**config.mk**
```make
export PLATFORM = asap7
export DESIGN_NAME = robot_code_sender_flat
export DESIGN_NICKNAME = d
export VERILOG_FILES = /design/src/rtl/robot_pkg.sv /design/src/rtl/robot_code_sender_if.sv /design/src/rtl/robot_strobe_timer.sv /design/src/rtl/robot_code_sender.sv /design/src/flat_wrapper.sv
export SDC_FILE = /design/constraint.sdc
export NUM_CORES = 1
export LEC_CHECK = 0
export ABC_AREA = 1
export BUFFER_PORTS_ARGS = -buffer_cell BUFx2_ASAP7_75t_R
export CAP_MARGIN = 15
export CORE_AREA = 1 1 8.6 8.8
export CORNER = TC
export CTS_BUF_LIST = BUFx8_ASAP7_75t_R
export CTS_CLUSTER_SIZE = 25
export DETAILED_ROUTE_END_ITERATION = 8
export DIE_AREA = 0 0 9.6 9.8
export PLACE_DENSITY = 0.82
export SLEW_MARGIN = 20
export SYNTH_ARGS = -nofsm -noshare
export SYNTH_HDL_FRONTEND = slang
export SYNTH_HIERARCHICAL = 1
export SYNTH_MINIMUM_KEEP_SIZE = 0
export SYNTH_SLANG_ARGS = --single-unit
```
**constraint.sdc**
```tcl
# times in ps, capacitances in fF
create_clock -name clk -period 415 [get_ports clk]
set_clock_uncertainty 5 [all_clocks]
set_input_delay 124.5 -clock clk [delete_from_list [all_inputs] [get_ports clk]]
set_output_delay 124.5 -clock clk [all_outputs]
set_load 10 [all_outputs]
```
**src/rtl/robot_pkg.sv**
```systemverilog
// Shared definitions for the robot code-entry sender and checker.
// Status encodings, default flush digit and sender state encoding.
package robot_pkg;

  localparam logic [1:0] ST_ERR  = 2'b00;
  localparam logic [1:0] ST_PART = 2'b01;
  localparam logic [1:0] ST_OK   = 2'b11;
  localparam logic [1:0] ST_PROC = 2'b10;

  localparam logic [3:0] FLUSH_DIGIT_DEF = 4'hF;

  typedef enum logic [1:0] {
    S_IDLE   = 2'd0,
    S_STROBE = 2'd1,
    S_GAPW   = 2'd2,
    S_FINISH = 2'd3
  } sender_state_t;

endpackage

```
**src/rtl/robot_code_sender_if.sv**
```systemverilog
// Host request/verdict signals plus the checker insere/entrada/status link.
// Master is the sender; slave is whatever submits codes and models the checker.
interface robot_code_sender_if #(
  parameter int N_DIGITS = 5,
  parameter int DIGIT_W  = 4
);

  logic                          start;
  logic [N_DIGITS*DIGIT_W-1:0]   code;
`ifdef SENDER_ERR_INJECT_EN
  logic [N_DIGITS-1:0]           err_mask;
`endif
  logic [1:0]                    status_in;
  logic                          insere;
  logic [DIGIT_W-1:0]            entrada;
  logic                          busy;
  logic                          done;
  logic [1:0]                    result;
  logic                          timeout;

`ifdef SENDER_ERR_INJECT_EN
  modport master (
    input  start, code, err_mask, status_in,
    output insere, entrada, busy, done, result, timeout
  );
  modport slave (
    output start, code, err_mask, status_in,
    input  insere, entrada, busy, done, result, timeout
  );
`else
  modport master (
    input  start, code, status_in,
    output insere, entrada, busy, done, result, timeout
  );
  modport slave (
    output start, code, status_in,
    input  insere, entrada, busy, done, result, timeout
  );
`endif

endinterface

```
**src/rtl/robot_strobe_timer.sv**
```systemverilog
// GAP down-counter: reloads on the strobe cycle, ticks sample on the first gap
// cycle and strobe-enable on the last one. No backpressure; purely time-driven.
module robot_strobe_timer #(
  parameter int GAP = 2
) (
  input  logic clk,
  input  logic reset,
  input  logic load,
  input  logic run,
  output logic sample_tick,
  output logic strobe_tick
);

  localparam int CNT_W = $clog2(GAP + 1);
  localparam logic [CNT_W-1:0] GAP_V = CNT_W'(GAP);
  localparam logic [CNT_W-1:0] ONE_V = CNT_W'(1);

  logic [CNT_W-1:0] cnt_q, cnt_d;

  always_comb begin
    cnt_d = '0;
    if (load) begin
      cnt_d = GAP_V;
    end else if (run && (cnt_q != '0)) begin
      cnt_d = cnt_q - ONE_V;
    end
  end

  always_ff @(posedge clk) begin
    if (!reset) begin
      cnt_q <= '0;
    end else begin
      cnt_q <= cnt_d;
    end
  end

  // With GAP=1 both ticks land on the single gap cycle.
  assign sample_tick = run && (cnt_q == GAP_V);
  assign strobe_tick = run && (cnt_q == ONE_V);

endmodule

```
**src/rtl/robot_code_sender.sv**
```systemverilog
// Sends an N-digit code as insere/entrada strobes, flushes until the checker leaves processo, reports done.
// First strobe 1 cycle after start; start ignored while busy. Optional err_mask via SENDER_ERR_INJECT_EN.
module robot_code_sender
  import robot_pkg::*;
#(
  parameter int                 N_DIGITS    = 5,
  parameter int                 DIGIT_W     = 4,
  parameter int                 GAP         = 2,
  parameter int                 MAX_FLUSH   = 4,
  parameter logic [DIGIT_W-1:0] FLUSH_DIGIT = DIGIT_W'(FLUSH_DIGIT_DEF)
) (
  input  logic                clk,
  input  logic                reset,
  robot_code_sender_if.master bus
);

  localparam int K_W = $clog2(N_DIGITS + 1);
  localparam int F_W = $clog2(MAX_FLUSH + 1);
  localparam logic [K_W-1:0] K_END = K_W'(N_DIGITS);
  localparam logic [F_W-1:0] F_END = F_W'(MAX_FLUSH);
  localparam logic [K_W-1:0] K_ONE = K_W'(1);
  localparam logic [F_W-1:0] F_ONE = F_W'(1);

  sender_state_t               state_q, state_d;
  logic [N_DIGITS*DIGIT_W-1:0] code_q, code_d;
  logic [K_W-1:0]              k_q, k_d;
  logic [F_W-1:0]              f_q, f_d;
  logic [1:0]                  result_q, result_d;
  logic                        timeout_q, timeout_d;
`ifdef SENDER_ERR_INJECT_EN
  logic [N_DIGITS-1:0]         mask_q, mask_d;
`endif

  logic                        is_digit;
  logic                        flip;
  logic [DIGIT_W-1:0]          digit_raw;
  logic [DIGIT_W-1:0]          digit_tx;
  logic                        sample_tick;
  logic                        strobe_tick;

  robot_strobe_timer #(
    .GAP (GAP)
  ) u_timer (
    .clk         (clk),
    .reset       (reset),
    .load        (state_q == S_STROBE),
    .run         (state_q == S_GAPW),
    .sample_tick (sample_tick),
    .strobe_tick (strobe_tick)
  );

  assign is_digit = (k_q < K_END);

  always_comb begin
    digit_raw = '0;
    flip      = 1'b0;
    for (int i = 0; i < N_DIGITS; i++) begin
      if (k_q == K_W'(i)) begin
        digit_raw = code_q[i*DIGIT_W +: DIGIT_W];
`ifdef SENDER_ERR_INJECT_EN
        flip      = mask_q[i];
`endif
      end
    end
    digit_tx = flip ? ~digit_raw : digit_raw;
  end

  always_comb begin
    state_d   = state_q;
    code_d    = code_q;
    k_d       = k_q;
    f_d       = f_q;
    result_d  = result_q;
    timeout_d = timeout_q;
`ifdef SENDER_ERR_INJECT_EN
    mask_d    = mask_q;
`endif
    unique case (state_q)
      S_IDLE: begin
        if (bus.start) begin
          state_d   = S_STROBE;
          code_d    = bus.code;
          k_d       = '0;
          f_d       = '0;
          timeout_d = 1'b0;
`ifdef SENDER_ERR_INJECT_EN
          mask_d    = bus.err_mask;
`endif
        end
      end
      S_STROBE: begin
        state_d = S_GAPW;
        if (is_digit) begin
          k_d = k_q + K_ONE;
        end else begin
          f_d = f_q + F_ONE;
        end
      end
      S_GAPW: begin
        // The checker registers on the strobe edge, so its answer is valid here.
        if (sample_tick && (bus.status_in != ST_PROC)) begin
          result_d = bus.status_in;
          state_d  = S_FINISH;
        end else if (sample_tick && (k_q == K_END) && (f_q == F_END)) begin
          result_d  = ST_PROC;
          timeout_d = 1'b1;
          state_d   = S_FINISH;
        end else if (strobe_tick) begin
          state_d = S_STROBE;
        end
      end
      S_FINISH: begin
        state_d = S_IDLE;
      end
      default: begin
        state_d = S_IDLE;
      end
    endcase
  end

  always_ff @(posedge clk) begin
    if (!reset) begin
      state_q   <= S_IDLE;
      code_q    <= '0;
      k_q       <= '0;
      f_q       <= '0;
      result_q  <= ST_PROC;
      timeout_q <= 1'b0;
`ifdef SENDER_ERR_INJECT_EN
      mask_q    <= '0;
`endif
    end else begin
      state_q   <= state_d;
      code_q    <= code_d;
      k_q       <= k_d;
      f_q       <= f_d;
      result_q  <= result_d;
      timeout_q <= timeout_d;
`ifdef SENDER_ERR_INJECT_EN
      mask_q    <= mask_d;
`endif
    end
  end

  assign bus.insere  = (state_q == S_STROBE);
  assign bus.entrada = (state_q != S_STROBE) ? '0 :
                       (is_digit ? digit_tx : FLUSH_DIGIT);
  assign bus.busy    = (state_q == S_STROBE) || (state_q == S_GAPW);
  assign bus.done    = (state_q == S_FINISH);
  assign bus.result  = result_q;
  assign bus.timeout = timeout_q;

endmodule

```
**src/flat_wrapper.sv**
```systemverilog
// flat-port wrapper written by rule: the top's interface ports become plain ports
module robot_code_sender_flat import robot_pkg::*;
#(
  parameter int                 N_DIGITS    = 5,
  parameter int                 DIGIT_W     = 4,
  parameter int                 GAP         = 2,
  parameter int                 MAX_FLUSH   = 4,
  parameter logic [DIGIT_W-1:0] FLUSH_DIGIT = DIGIT_W'(FLUSH_DIGIT_DEF)
)
  (clk, reset, bus_start, bus_code, bus_status_in, bus_insere, bus_entrada, bus_busy, bus_done, bus_result, bus_timeout);
  robot_code_sender_if #(.N_DIGITS(N_DIGITS), .DIGIT_W(DIGIT_W)) bus_i ();
  input  logic clk;
  input  logic reset;
  input wire logic [$bits(bus_i.start)-1:0] bus_start;
  input wire logic [$bits(bus_i.code)-1:0] bus_code;
  input wire logic [$bits(bus_i.status_in)-1:0] bus_status_in;
  output wire logic [$bits(bus_i.insere)-1:0] bus_insere;
  output wire logic [$bits(bus_i.entrada)-1:0] bus_entrada;
  output wire logic [$bits(bus_i.busy)-1:0] bus_busy;
  output wire logic [$bits(bus_i.done)-1:0] bus_done;
  output wire logic [$bits(bus_i.result)-1:0] bus_result;
  output wire logic [$bits(bus_i.timeout)-1:0] bus_timeout;
  assign bus_i.start = bus_start;
  assign bus_i.code = bus_code;
  assign bus_i.status_in = bus_status_in;
  assign bus_insere = bus_i.insere;
  assign bus_entrada = bus_i.entrada;
  assign bus_busy = bus_i.busy;
  assign bus_done = bus_i.done;
  assign bus_result = bus_i.result;
  assign bus_timeout = bus_i.timeout;
  robot_code_sender #(.N_DIGITS(N_DIGITS), .DIGIT_W(DIGIT_W), .GAP(GAP), .MAX_FLUSH(MAX_FLUSH), .FLUSH_DIGIT(FLUSH_DIGIT)) u_core (.clk(clk), .reset(reset), .bus(bus_i));
endmodule
```
==> summary by stage, run 1 <==
Outcome
The run finished with clean final reports.

Global routing
Entering global routing, the biggest net connects 31 pins. Summed over all layers, the global routing overflow is 0. The first-pass GRT wire length is 773 um. The via count of the first global-routing pass is 1,852. The overall global routing resource usage is 0.0650.

Floorplanning
The die boundary height is 9.80 um. Measured along the x axis, the die boundary spans 9.60 um. The effective utilization at floorplan is 0.489. The die covers 94.1 um2.

For this design the top-level I/O count stands at 35. The area inside the core boundary is 57.2 um2. The number of rows created at floorplan is 28.

Hold path
The path class of the tightest hold or removal check is flip-flop to flip-flop.

Routing
The wire length after detailed routing is 474 um. The number of vias after detailed routing is 1,904. The detailed router finished its first iteration with 26 violations. The residual antenna-violating net count after detailed routing is 0. The number of design rule violations left after detail routing is 0. Dividing the detail-routed wire length by the instance count gives 1.52 um. For this run, the detailed router's first-pass iteration total came to 2.

Dividing the detail-routed via count by the number of cells gives 6.12.

Synth
The Yosys warning count is 34. The average instance in the mapped netlist occupies 0.127 um2. The share of synthesized cell area in and, or, nand and nor gates is 0.211. Of the total synthesized cell area, the portion taken by full adders, half adders and majority gates is 0. The number of cells produced by synthesis is 220.

The number of nets in the synthesized netlist is 245. The number of storage elements in the synthesis netlist is 33. The part of the Yosys area used for sequential elements is 0.344. By area, the combinational part of the netlist is dominated by compound AO/OA/AOI/OAI gates. Of the total synthesized cell area, the portion taken by XOR and XNOR cells is 0. The cell area that synthesis handed to floorplanning was 28.0 um2. The post-synthesis cell type count is 29. The post-synthesis compound-gate area fraction is 0.319.

Power
The static leakage is 27.2 nW. VDD sags by at most 2190 uV. For this design the ratio of total power to cell area is 8900 nW/um2. The total power draw is 0.285 mW.

STA
The maximum clock rate is 2480 MHz. The sum of negative setup slack is 0 ps. Setup violations remaining at the end of the flow were counted as 0. The total count of max-transition violations in the final report is 0. After layout, the minimum clock period comes to 403 ps. The worst hold slack after final layout is 58.0 ps.

The hold violation count in the final report was 0. In this run the tightest slew margin relative to its limit is 0.761. Setup repair after global routing left no endpoint under its margin. The period utilization is 0.970. The worst-margin pin slew is 76.3 ps.

Clocking
The root buffer cell is BUFx8_ASAP7_75t_R. Clock tree synthesis inserted a total of 5 buffers. The clock insertion delay at the later pin of the skew report is 47 ps. The CTS tree is done.

Clock-pin slew was measured on the worst setup and hold paths at 16 ps. The number of buffers on the longest clock path is 2. Hold repair after CTS inserted 0 buffers. The number of sinks on the clock net is 33. The number of gates resized after CTS was 0. CTS built an H-tree with a depth of 2. Post-CTS timing repair inserted 0 buffers for setup.

Placement
The global placement routability congestion is 0.560. Counting tap cells, the placed design contains a total of 303 instances. The sum of net half-perimeters after detailed placement is 363 um. The number of input and output port buffers inserted is 34.

Final layout
The final non-filler cell total is 311. The area growth from synthesis to layout is 14.3%. Once layout is complete, the utilization of the core stands at 0.559. The number of antenna diodes in the final layout is 0. In the final layout, the share of cells above drive strength 1 is 0.388. The number of nets in the finished design is 279.

Run
Max-cap violations in this run came to 0.

Setup path
The critical path class is flip-flop to primary output. Walking the worst path, the cells encountered are INVx1, NAND2x1, NOR2x1, AOI22x1, AOI21x1, BUFx2. Of all nets on the critical path, the largest fanout is 7. For the worst setup path, the data required time is 286 ps. The highest-delay cell along the critical path is DFFHQNx1_ASAP7_75t_R. At the worst endpoint, the arrival time is 273 ps. The longest individual stage delay on the worst path is 79 ps.

The type of element launching the critical path is a flip-flop. The worst setup path is captured at a primary output.
## worst paths after layout
path	from	endpoint	slack [ps]	depth (start not counted)
setup / recovery	u_core/k_q[0]	bus_entrada[3]	12	6
hold / removal	u_core/bus.result[0]	u_core/bus.result[0]	58	3
setup reg to reg	u_core/state_q[0]	u_core/bus.result[1]	113	9
hold reg to reg	u_core/bus.result[0]	u_core/bus.result[0]	58	3
## worst max-delay path: cells and delay by family (launching register included)
kind	cells	cell delay, ps
buffers and inverters	2	59
flip-flops	1	79
AO/OA/AOI/OAI	2	35
AND/OR/NAND/NOR	2	51
## sequential cells by signal, indices dropped and copies added, names as in the netlist
signal                cells
u_core/code_q            20
u_core/bus.timeout        1
u_core/f_q                3
u_core/k_q                3
u_core/bus.result         2
u_core/state_q            2
u_core/u_timer/cnt_q      2
## cells in the final DEF (no fill, tap or decap)
cell type	netlist	final
NOR2x2_ASAP7_75t_R	4	4
AOI21x1_ASAP7_75t_R	20	20
AOI22x1_ASAP7_75t_R	4	4
AND3x1_ASAP7_75t_R	6	6
BUFx3_ASAP7_75t_R	1	3
DFFHQNx1_ASAP7_75t_R	33	33
OAI21x1_ASAP7_75t_R	7	7
OR3x1_ASAP7_75t_R	4	4
NOR2x1_ASAP7_75t_R	14	14
OA21x2_ASAP7_75t_R	36	36
INVx2_ASAP7_75t_R	3	3
NOR3x1_ASAP7_75t_R	1	1
AOI221x1_ASAP7_75t_R	4	4
NAND2x2_ASAP7_75t_R	1	1
AND3x2_ASAP7_75t_R	1	1
BUFx8_ASAP7_75t_R	0	5
INVx4_ASAP7_75t_R	2	3
AO21x1_ASAP7_75t_R	8	8
NAND3x1_ASAP7_75t_R	5	5
INVx1_ASAP7_75t_R	34	34
BUFx2_ASAP7_75t_R	3	34
INVx3_ASAP7_75t_R	1	2
INVx5_ASAP7_75t_R	1	2
AND3x4_ASAP7_75t_R	1	1
AND2x2_ASAP7_75t_R	3	3
AND2x4_ASAP7_75t_R	1	1
NAND2x1_ASAP7_75t_R	16	16
## cell usage after synthesis
| master | n | area, um2 |
|---|---|---|
| NAND2x1_ASAP7_75t_R | 16 | 1.40 |
| INVx3_ASAP7_75t_R | 1 | 0.0729 |
| AND3x1_ASAP7_75t_R | 6 | 0.525 |
| BUFx4f_ASAP7_75t_R | 1 | 0.117 |
| INVx1_ASAP7_75t_R | 34 | 1.49 |
| BUFx12f_ASAP7_75t_R | 3 | 0.787 |
| BUFx6f_ASAP7_75t_R | 2 | 0.292 |
| OR3x1_ASAP7_75t_R | 4 | 0.350 |
| NOR2x2_ASAP7_75t_R | 4 | 0.583 |
| AND3x4_ASAP7_75t_R | 1 | 0.204 |
| NAND3x1_ASAP7_75t_R | 5 | 0.802 |
| NAND2x2_ASAP7_75t_R | 1 | 0.146 |
| INVx2_ASAP7_75t_R | 3 | 0.175 |
| AO21x1_ASAP7_75t_R | 8 | 0.700 |
| BUFx3_ASAP7_75t_R | 1 | 0.0875 |
| DFFHQNx1_ASAP7_75t_R | 33 | 9.62 |
| NOR3x1_ASAP7_75t_R | 1 | 0.160 |
| OA21x2_ASAP7_75t_R | 36 | 3.67 |
| AND2x4_ASAP7_75t_R | 1 | 0.146 |
| AOI22x1_ASAP7_75t_R | 4 | 0.583 |
| INVx4_ASAP7_75t_R | 2 | 0.175 |
| OAI21x1_ASAP7_75t_R | 7 | 0.816 |
| AND2x2_ASAP7_75t_R | 3 | 0.262 |
| AOI21x1_ASAP7_75t_R | 20 | 2.33 |
| AOI221x1_ASAP7_75t_R | 4 | 0.816 |
| AND3x2_ASAP7_75t_R | 1 | 0.102 |
| BUFx2_ASAP7_75t_R | 3 | 0.219 |
| INVx5_ASAP7_75t_R | 1 | 0.102 |
| NOR2x1_ASAP7_75t_R | 14 | 1.22 |
## power by group
| part | internal [mW] | leakage (nW) | switching (mW) |
|---|---|---|---|
| sequential | 0.110 | 7.39 | 0.00756 |
| combinational | 0.0328 | 18.3 | 0.0515 |
| clock | 0.0446 | 1.50 | 0.0382 |
| total | 0.187 | 27.2 | 0.0972 |
## through the flow
| stage | setup slack [ps] | instance area, um2 |
|---|---|---|
| 6_report | 12.5 | 32.0 |
| 5_1_grt | 5.25 | 32.0 |
| 4_1_cts | 13.3 | 32.0 |
| 3_5_place_dp | 65.8 | 30.8 |
| 3_3_place_gp | 69.5 | 30.8 |
| 2_1_floorplan | 81.4 | 28.0 |
## layer usage
| layer | GRT usage | wire length, um | vias up |
|---|---|---|---|
| M4 | 0.0192 | 37 | 29 |
| M5 | 0.0326 | 25 | 0 |
| M2 | 0.135 | 176 | 985 |
| M7 | 0 | 0 | - |
| M3 | 0.130 | 234 | 105 |
| M1 | - | - | 785 |
| M6 | 0 | 0 | 0 |
## cell type report
cell class                      instances  area, um2
Timing Repair Buffer                   37       2.74
Inverter                               41       2.01
Tap cell                               56       1.63
Multi-Input combinational cell        136       14.8
Sequential cell                        33       9.62
Fill cell                             316       25.2
Clock buffer                            5      0.875
Clock inverter                          3      0.262
## cells by family (layout without fill, tap and decap cells)
logic type | Yosys count | in the layout
AO/OA/AOI/OAI | 79 | 79
buffers and inverters | 51 | 86
flip-flops | 33 | 33
AND/OR/NAND/NOR | 57 | 57
Note: power is estimated with default switching activity, not from simulation.
==> run 2: changes to the inputs <==
--- a/config.mk
+++ b/config.mk
@@ -8,12 +8,12 @@
 export ABC_AREA = 1
 export BUFFER_PORTS_ARGS = -buffer_cell BUFx2_ASAP7_75t_R
 export CAP_MARGIN = 15
-export CORE_AREA = 1 1 8.6 8.8
+export CORE_AREA = 1.2 1.2 8.8 9
 export CORNER = TC
 export CTS_BUF_LIST = BUFx8_ASAP7_75t_R
 export CTS_CLUSTER_SIZE = 25
 export DETAILED_ROUTE_END_ITERATION = 8
-export DIE_AREA = 0 0 9.6 9.8
+export DIE_AREA = 0 0 10 10.2
 export PLACE_DENSITY = 0.82
 export SLEW_MARGIN = 20
 export SYNTH_ARGS = -nofsm -noshare
==> summary by stage, run 2 (synthesized netlist as in run 1, its figures left out) <==
Outcome
Status: finished, final reports clean (unchanged).

Setup path
The data arrival time of the critical path is 270 ps (was 273 ps). The critical path class is flip-flop to primary output (unchanged). The top fanout value on the critical path is 5 (was 7).

The required time of the critical path is 286 ps (about the same). The type of element launching the critical path is a flip-flop (unchanged). The setup slack on the worst flop-to-flop path is 113 ps (about the same).

The category of the worst setup path capture point is a primary output (unchanged).

Floorplanning
The area inside the core boundary is 56.7 um2 (was 57.2 um2). The number of rows created at floorplan is 28 (unchanged). The total I/O pin count is 35 (unchanged). The floorplan die area was 102 um2 (was 94.1 um2). The effective utilization at floorplan came to 0.493 (was 0.489).

The die boundary height is 10.2 um (was 9.80 um). The width of the die is 10 um (was 9.60 um).

STA
The count of endpoints failing setup in the final report was 0 (unchanged). The clock period minus final worst setup slack is 399 ps (was 403 ps). The sum of negative setup slack is 0 ps (unchanged). The total count of max-transition violations in the final report came to 0 (unchanged). The worst-margin pin slew is 75.0 ps (was 76.3 ps). The hold violation count in the final report is 0 (unchanged). Unrepaired setup endpoints after global routing: false (unchanged). The period utilization came to 0.962 (was 0.970). The maximum clock rate is 2510 MHz (was 2480 MHz). The headroom to the max-slew limit is 0.766 (was 0.761).

The worst-case setup margin in the final layout is 16.0 ps (was 12.5 ps).

Routing
The M2 layer wirelength in the final routing is 180 um (was 176 um). The M3 wire length came to 212 um (was 234 um). The residual antenna-violating net count after detailed routing was 0 (unchanged). The post-detailed-route wirelength per cell was 1.47 um (was 1.52 um). The number of vias after detailed routing is 1,919 (was 1,904). The number of design rule violations left after detail routing is 0 (unchanged). The starting DRC count in detailed routing is 33 (was 26). The iteration count of the initial detailed-routing pass is 2 (unchanged). The average vias per placed instance is 6.17 (was 6.12).

The wire length after detailed routing is 458 um (was 474 um). The M4 wire length is 40 um (was 37 um).

Final layout
The design area was 32.0 um2 (about the same). The number of nets in the finished design is 279 (unchanged). The layout filler cell count is 307 (was 316). The area used by multi-input combinational logic came to 14.8 um2 (unchanged). The post-synthesis to final-layout area growth came to 14.4% (was 14.3%). Registers with the highest flip-flop counts: u_core/code_q (20), u_core/f_q (3), u_core/k_q (3) (unchanged). The fraction of layout instances using a drive strength above 1 is 0.392 (was 0.388).

The total inserted antenna cells is 0 (unchanged). The commonest non-fill, non-tap cell in the layout is OA21x2_ASAP7_75t_R (unchanged). The flip-flop and latch area is 9.64 um2 (was 9.62 um2). The flip-flop count of the largest register, all copies and words added came to 20 (unchanged).

The register name with the most flops is u_core/code_q (unchanged). Most frequent cells in the layout: OA21x2_ASAP7_75t_R, BUFx2_ASAP7_75t_R, INVx1_ASAP7_75t_R (unchanged).

Clocking
The CTS tree is done (unchanged). The clock transition at the registers of the reported paths is 16 ps (about the same). The number of sinks on the clock net is 33 (unchanged). The root buffer cell is BUFx8_ASAP7_75t_R (unchanged). The clock buffer count from CTS is 5 (unchanged). The depth of the CTS H-tree is 2 (unchanged).

The number of buffers on the longest clock path is 2 (unchanged). The clock insertion delay at the later pin of the skew report is 47 ps (about the same).

Run
The max capacitance violation total is 0 (unchanged).

Power
The areal power density over the cells is 8870 nW/um2 (was 8900 nW/um2). The peak ir drop on the vdd network is 2400 uV (was 2190 uV). The total power draw was 0.284 mW (was 0.285 mW).

The static leakage was 27.3 nW (was 27.2 nW).

Hold path
The type of the tightest min-delay check is flip-flop to flip-flop (unchanged).

Placement
The post-placement setup slack is 64.1 ps (was 65.8 ps). The cell area after placement is 30.8 um2 (unchanged). The global placement routability congestion came to 0.557 (was 0.560). The sum of net half-perimeters after detailed placement is 354 um (was 363 um).

The number of input and output port buffers inserted was 34 (unchanged).

Global routing
The first-pass GRT wire length is 758 um (was 773 um). The final global-route overflow total came to 0 (unchanged). The overall global routing resource usage came to 0.0578 (was 0.0650).

The pin count of the biggest net entering global routing is 31 (unchanged). The via count of the first global-routing pass was 1,813 (was 1,852).
## run 2: area by class of cell
class | instances | share of cell area
multi-input cells | 136 | 0.464
repair buffers | 37 | 0.0857
inverters | 41 | 0.0629
clock buffers | 5 | 0.0273
flip-flops and latches | 33 | 0.301
well taps | 56 | 0.0510
clock inverters | 3 | 0.00820
## run 2: path summary, 6_finish.rpt
check | from | endpoint | cells after the start
worst min register to register | u_core/bus.result[0] | u_core/bus.result[0] | 3
worst max-delay path | u_core/k_q[1] | bus_entrada[0] | 5
worst min-delay path | u_core/bus.result[0] | u_core/bus.result[0] | 3
worst max register to register | u_core/state_q[0] | u_core/state_q[0] | 9
## run 2: stage by stage
step / instances / hold slack, ps / utilization
6_report: 311 / 58.9 / 0.564
5_1_grt: 311 / 61.1 / 0.564
4_1_cts: 311 / 58.9 / 0.563
2_1_floorplan: 220 / 61.0 / -
3_3_place_gp: 303 / 58.0 / 0.543
3_5_place_dp: 303 / 58.7 / 0.543
## run 2: worst max-delay path, stage by stage (launching register included)
cell and delay (ps):
DFFHQNx1_ASAP7_75t_R 71, INVx1_ASAP7_75t_R 32, AND3x1_ASAP7_75t_R 50, AOI22x1_ASAP7_75t_R 17, AOI21x1_ASAP7_75t_R 14, BUFx2_ASAP7_75t_R 38
## run 2: metal layers
metal,part of all wire,up-vias,GRT usage
M5,0.055,0,0.0314
M4,0.087,23,0.0171
M2,0.39,1012,0.121
M6,0,0,0
M7,0,-,0
M1,-,785,-
M3,0.46,99,0.112
## run 2: repair_timing
item                                    4_1_cts  5_1_grt
hold buffers                                  0        0
endpoints found under the setup margin        0        4
setup buffers                                 0        0
endpoints found under the hold margin         0        0
resized for setup                             0        1
## run 2: where the power goes
part | internal (mW) | switching [mW] | total, mW
clock | 0.0446 | 0.0375 | 0.0821
combinational | 0.0328 | 0.0511 | 0.0839
sequential | 0.110 | 0.00745 | 0.118
total | 0.188 | 0.0960 | 0.284
==> run 3: changes to the inputs <==
--- a/config.mk
+++ b/config.mk
@@ -6,6 +6,7 @@
 export NUM_CORES = 1
 export LEC_CHECK = 0
 export ABC_AREA = 1
+export ABC_CLOCK_PERIOD_IN_PS = 415
 export BUFFER_PORTS_ARGS = -buffer_cell BUFx2_ASAP7_75t_R
 export CAP_MARGIN = 15
 export CORE_AREA = 1.2 1.2 8.8 9
@@ -15,6 +16,8 @@
 export DETAILED_ROUTE_END_ITERATION = 8
 export DIE_AREA = 0 0 10 10.2
 export PLACE_DENSITY = 0.82
+export RECOVER_POWER = 100
+export SKIP_LAST_GASP = 1
 export SLEW_MARGIN = 20
 export SYNTH_ARGS = -nofsm -noshare
 export SYNTH_HDL_FRONTEND = slang
==> summary by stage, run 3 (synthesized netlist as in run 1, its figures left out) <==
Global routing
The pin count of the biggest net entering global routing is 31 (unchanged). The overall global routing resource usage is 0.0578 (unchanged). The first-pass GRT wire length came to 758 um (unchanged).

The final global-route overflow total is 0 (unchanged). The via count of the first global-routing pass is 1,813 (unchanged).

STA
The clock period minus final worst setup slack is 399 ps (about the same). Unrepaired setup endpoints after global routing: false (unchanged). The worst-case setup margin in the final layout came to 16.0 ps (about the same). The maximum clock rate is 2510 MHz (about the same). The period utilization is 0.961 (was 0.962). The total count of max-transition violations in the final report is 0 (unchanged). The hold violation count in the final report is 0 (unchanged).

The worst-margin pin slew is 140 ps (was 75.0 ps). The headroom to the max-slew limit is 0.562 (was 0.766). The worst hold slack after final layout is 58.9 ps (about the same). The sum of negative setup slack was 0 ps (unchanged). The count of endpoints failing setup in the final report is 0 (unchanged).

Setup path
The data arrival time of the critical path is 269 ps (was 270 ps). The type of element launching the critical path is a flip-flop (unchanged). The critical path class is flip-flop to primary output (unchanged). The category of the worst setup path capture point is a primary output (unchanged). The top fanout value on the critical path is 5 (unchanged). The required time of the critical path is 286 ps (about the same).

Final layout
The number of nets in the finished design is 279 (unchanged). The post-synthesis to final-layout area growth is 13.7% (was 14.4%). The area used by multi-input combinational logic was 14.7 um2 (was 14.8 um2).

The total inserted antenna cells came to 0 (unchanged). Most frequent cells in the layout: OA21x2_ASAP7_75t_R, INVx1_ASAP7_75t_R, BUFx2_ASAP7_75t_R (was OA21x2_ASAP7_75t_R, BUFx2_ASAP7_75t_R, INVx1_ASAP7_75t_R). Registers with the highest flip-flop counts: u_core/code_q (20), u_core/f_q (3), u_core/k_q (3) (unchanged). The flip-flop and latch area was 9.64 um2 (unchanged). The flip-flop count of the largest register, all copies and words added was 20 (unchanged). The layout filler cell count is 308 (was 307).

The fraction of layout instances using a drive strength above 1 is 0.380 (was 0.392). The commonest non-fill, non-tap cell in the layout was OA21x2_ASAP7_75t_R (unchanged). The register name with the most flops is u_core/code_q (unchanged).

Power
The peak ir drop on the vdd network is 2390 uV (was 2400 uV). The areal power density over the cells is 8880 nW/um2 (was 8870 nW/um2). The static leakage is 27.0 nW (was 27.3 nW).

Floorplanning
The die boundary height came to 10.2 um (unchanged). The total I/O pin count is 35 (unchanged). The effective utilization at floorplan came to 0.493 (unchanged). The number of rows created at floorplan is 28 (unchanged). The area inside the core boundary is 56.7 um2 (unchanged).

The width of the die came to 10 um (unchanged). The floorplan die area is 102 um2 (unchanged).

Routing
The iteration count of the initial detailed-routing pass is 3 (was 2). The starting DRC count in detailed routing is 27 (was 33). The residual antenna-violating net count after detailed routing is 0 (unchanged). The number of vias after detailed routing is 1,912 (was 1,919). The wire length after detailed routing is 460 um (was 458 um).

The number of design rule violations left after detail routing is 0 (unchanged). The average vias per placed instance is 6.15 (was 6.17). The post-detailed-route wirelength per cell is 1.48 um (was 1.47 um).

Placement
The global placement routability congestion was 0.557 (unchanged). The sum of net half-perimeters after detailed placement is 354 um (unchanged). The post-placement setup slack was 64.1 ps (unchanged). The number of input and output port buffers inserted is 34 (unchanged).

Hold path
The type of the tightest min-delay check is flip-flop to flip-flop (unchanged).

Clocking
The post-CTS setup-driven buffer insertion count is 0 (unchanged). The clock insertion delay at the later pin of the skew report is 47 ps (about the same). The root buffer cell is BUFx8_ASAP7_75t_R (unchanged).

The clock buffer count from CTS is 5 (unchanged). The depth of the CTS H-tree is 2 (unchanged). The CTS tree is done (unchanged). The number of buffers on the longest clock path came to 2 (unchanged).

The clock transition at the registers of the reported paths is 16 ps (about the same). The number of sinks on the clock net is 33 (unchanged). The number of hold buffers added after CTS is 0 (unchanged).

Outcome
Status: finished, final reports clean (unchanged).

Run
The max capacitance violation total was 0 (unchanged).
==> run 3: worst max-delay path, cell delays in order (launching register included) <==
cell and delay (ps):
DFFHQNx1_ASAP7_75t_R 71, INVx1_ASAP7_75t_R 32, AND3x1_ASAP7_75t_R 50, AOI22x1_ASAP7_75t_R 17
AOI21x1_ASAP7_75t_R 14, BUFx2_ASAP7_75t_R 38
==> run 3: where the power goes <==
group | total, mW | internal [mW] | leakage [nW] | switching, mW
sequential | 0.117 | 0.110 | 7.45 | 0.00720
combinational | 0.0831 | 0.0323 | 18.1 | 0.0508
clock | 0.0819 | 0.0446 | 1.50 | 0.0373
==> run 3: through the flow <==
stage	area, um2	util	cells	power (mW)
final	31.8	0.560	311	0.282
after global routing	31.8	0.560	311	0.291
after CTS	32.0	0.563	311	0.284
after detailed placement	30.8	0.543	303	0.204
after global placement	30.8	0.543	303	0.204
after floorplan	28.0	-	220	0.201
==> run 3: final timing paths <==
path / endpoint / slack [ps] / startpoint / depth (start not counted)
setup reg to reg: u_core/bus.result[1] / 96 / u_core/state_q[0] / 9
setup / recovery: bus_entrada[0] / 16 / u_core/k_q[1] / 5
hold reg to reg: u_core/bus.result[0] / 59 / u_core/bus.result[0] / 3
hold / removal: u_core/bus.result[0] / 59 / u_core/bus.result[0] / 3
==> run 3: per-layer routing <==
metal  up-vias  global-route usage  wire [um]
M7           -                   0          0
M6           0                   0          0
M5           0              0.0314         25
M4          23              0.0171         38
M3          92               0.112        214
M2        1012               0.121        182
M1         785                   -          -
==> run 3: final cells by class <==
type                       count  share of cell area
inverter                      41              0.0628
clock inverter                 3             0.00825
timing repair buffer          37              0.0862
multi-input combinational    136               0.461
sequential                    33               0.303
tap                           56              0.0514
clock buffer                   5              0.0275
==> run 3: repair_timing <==
action,in CTS,in global routing
resized for setup,0,1
setup endpoints to repair,0,4
hold endpoints to repair,0,0
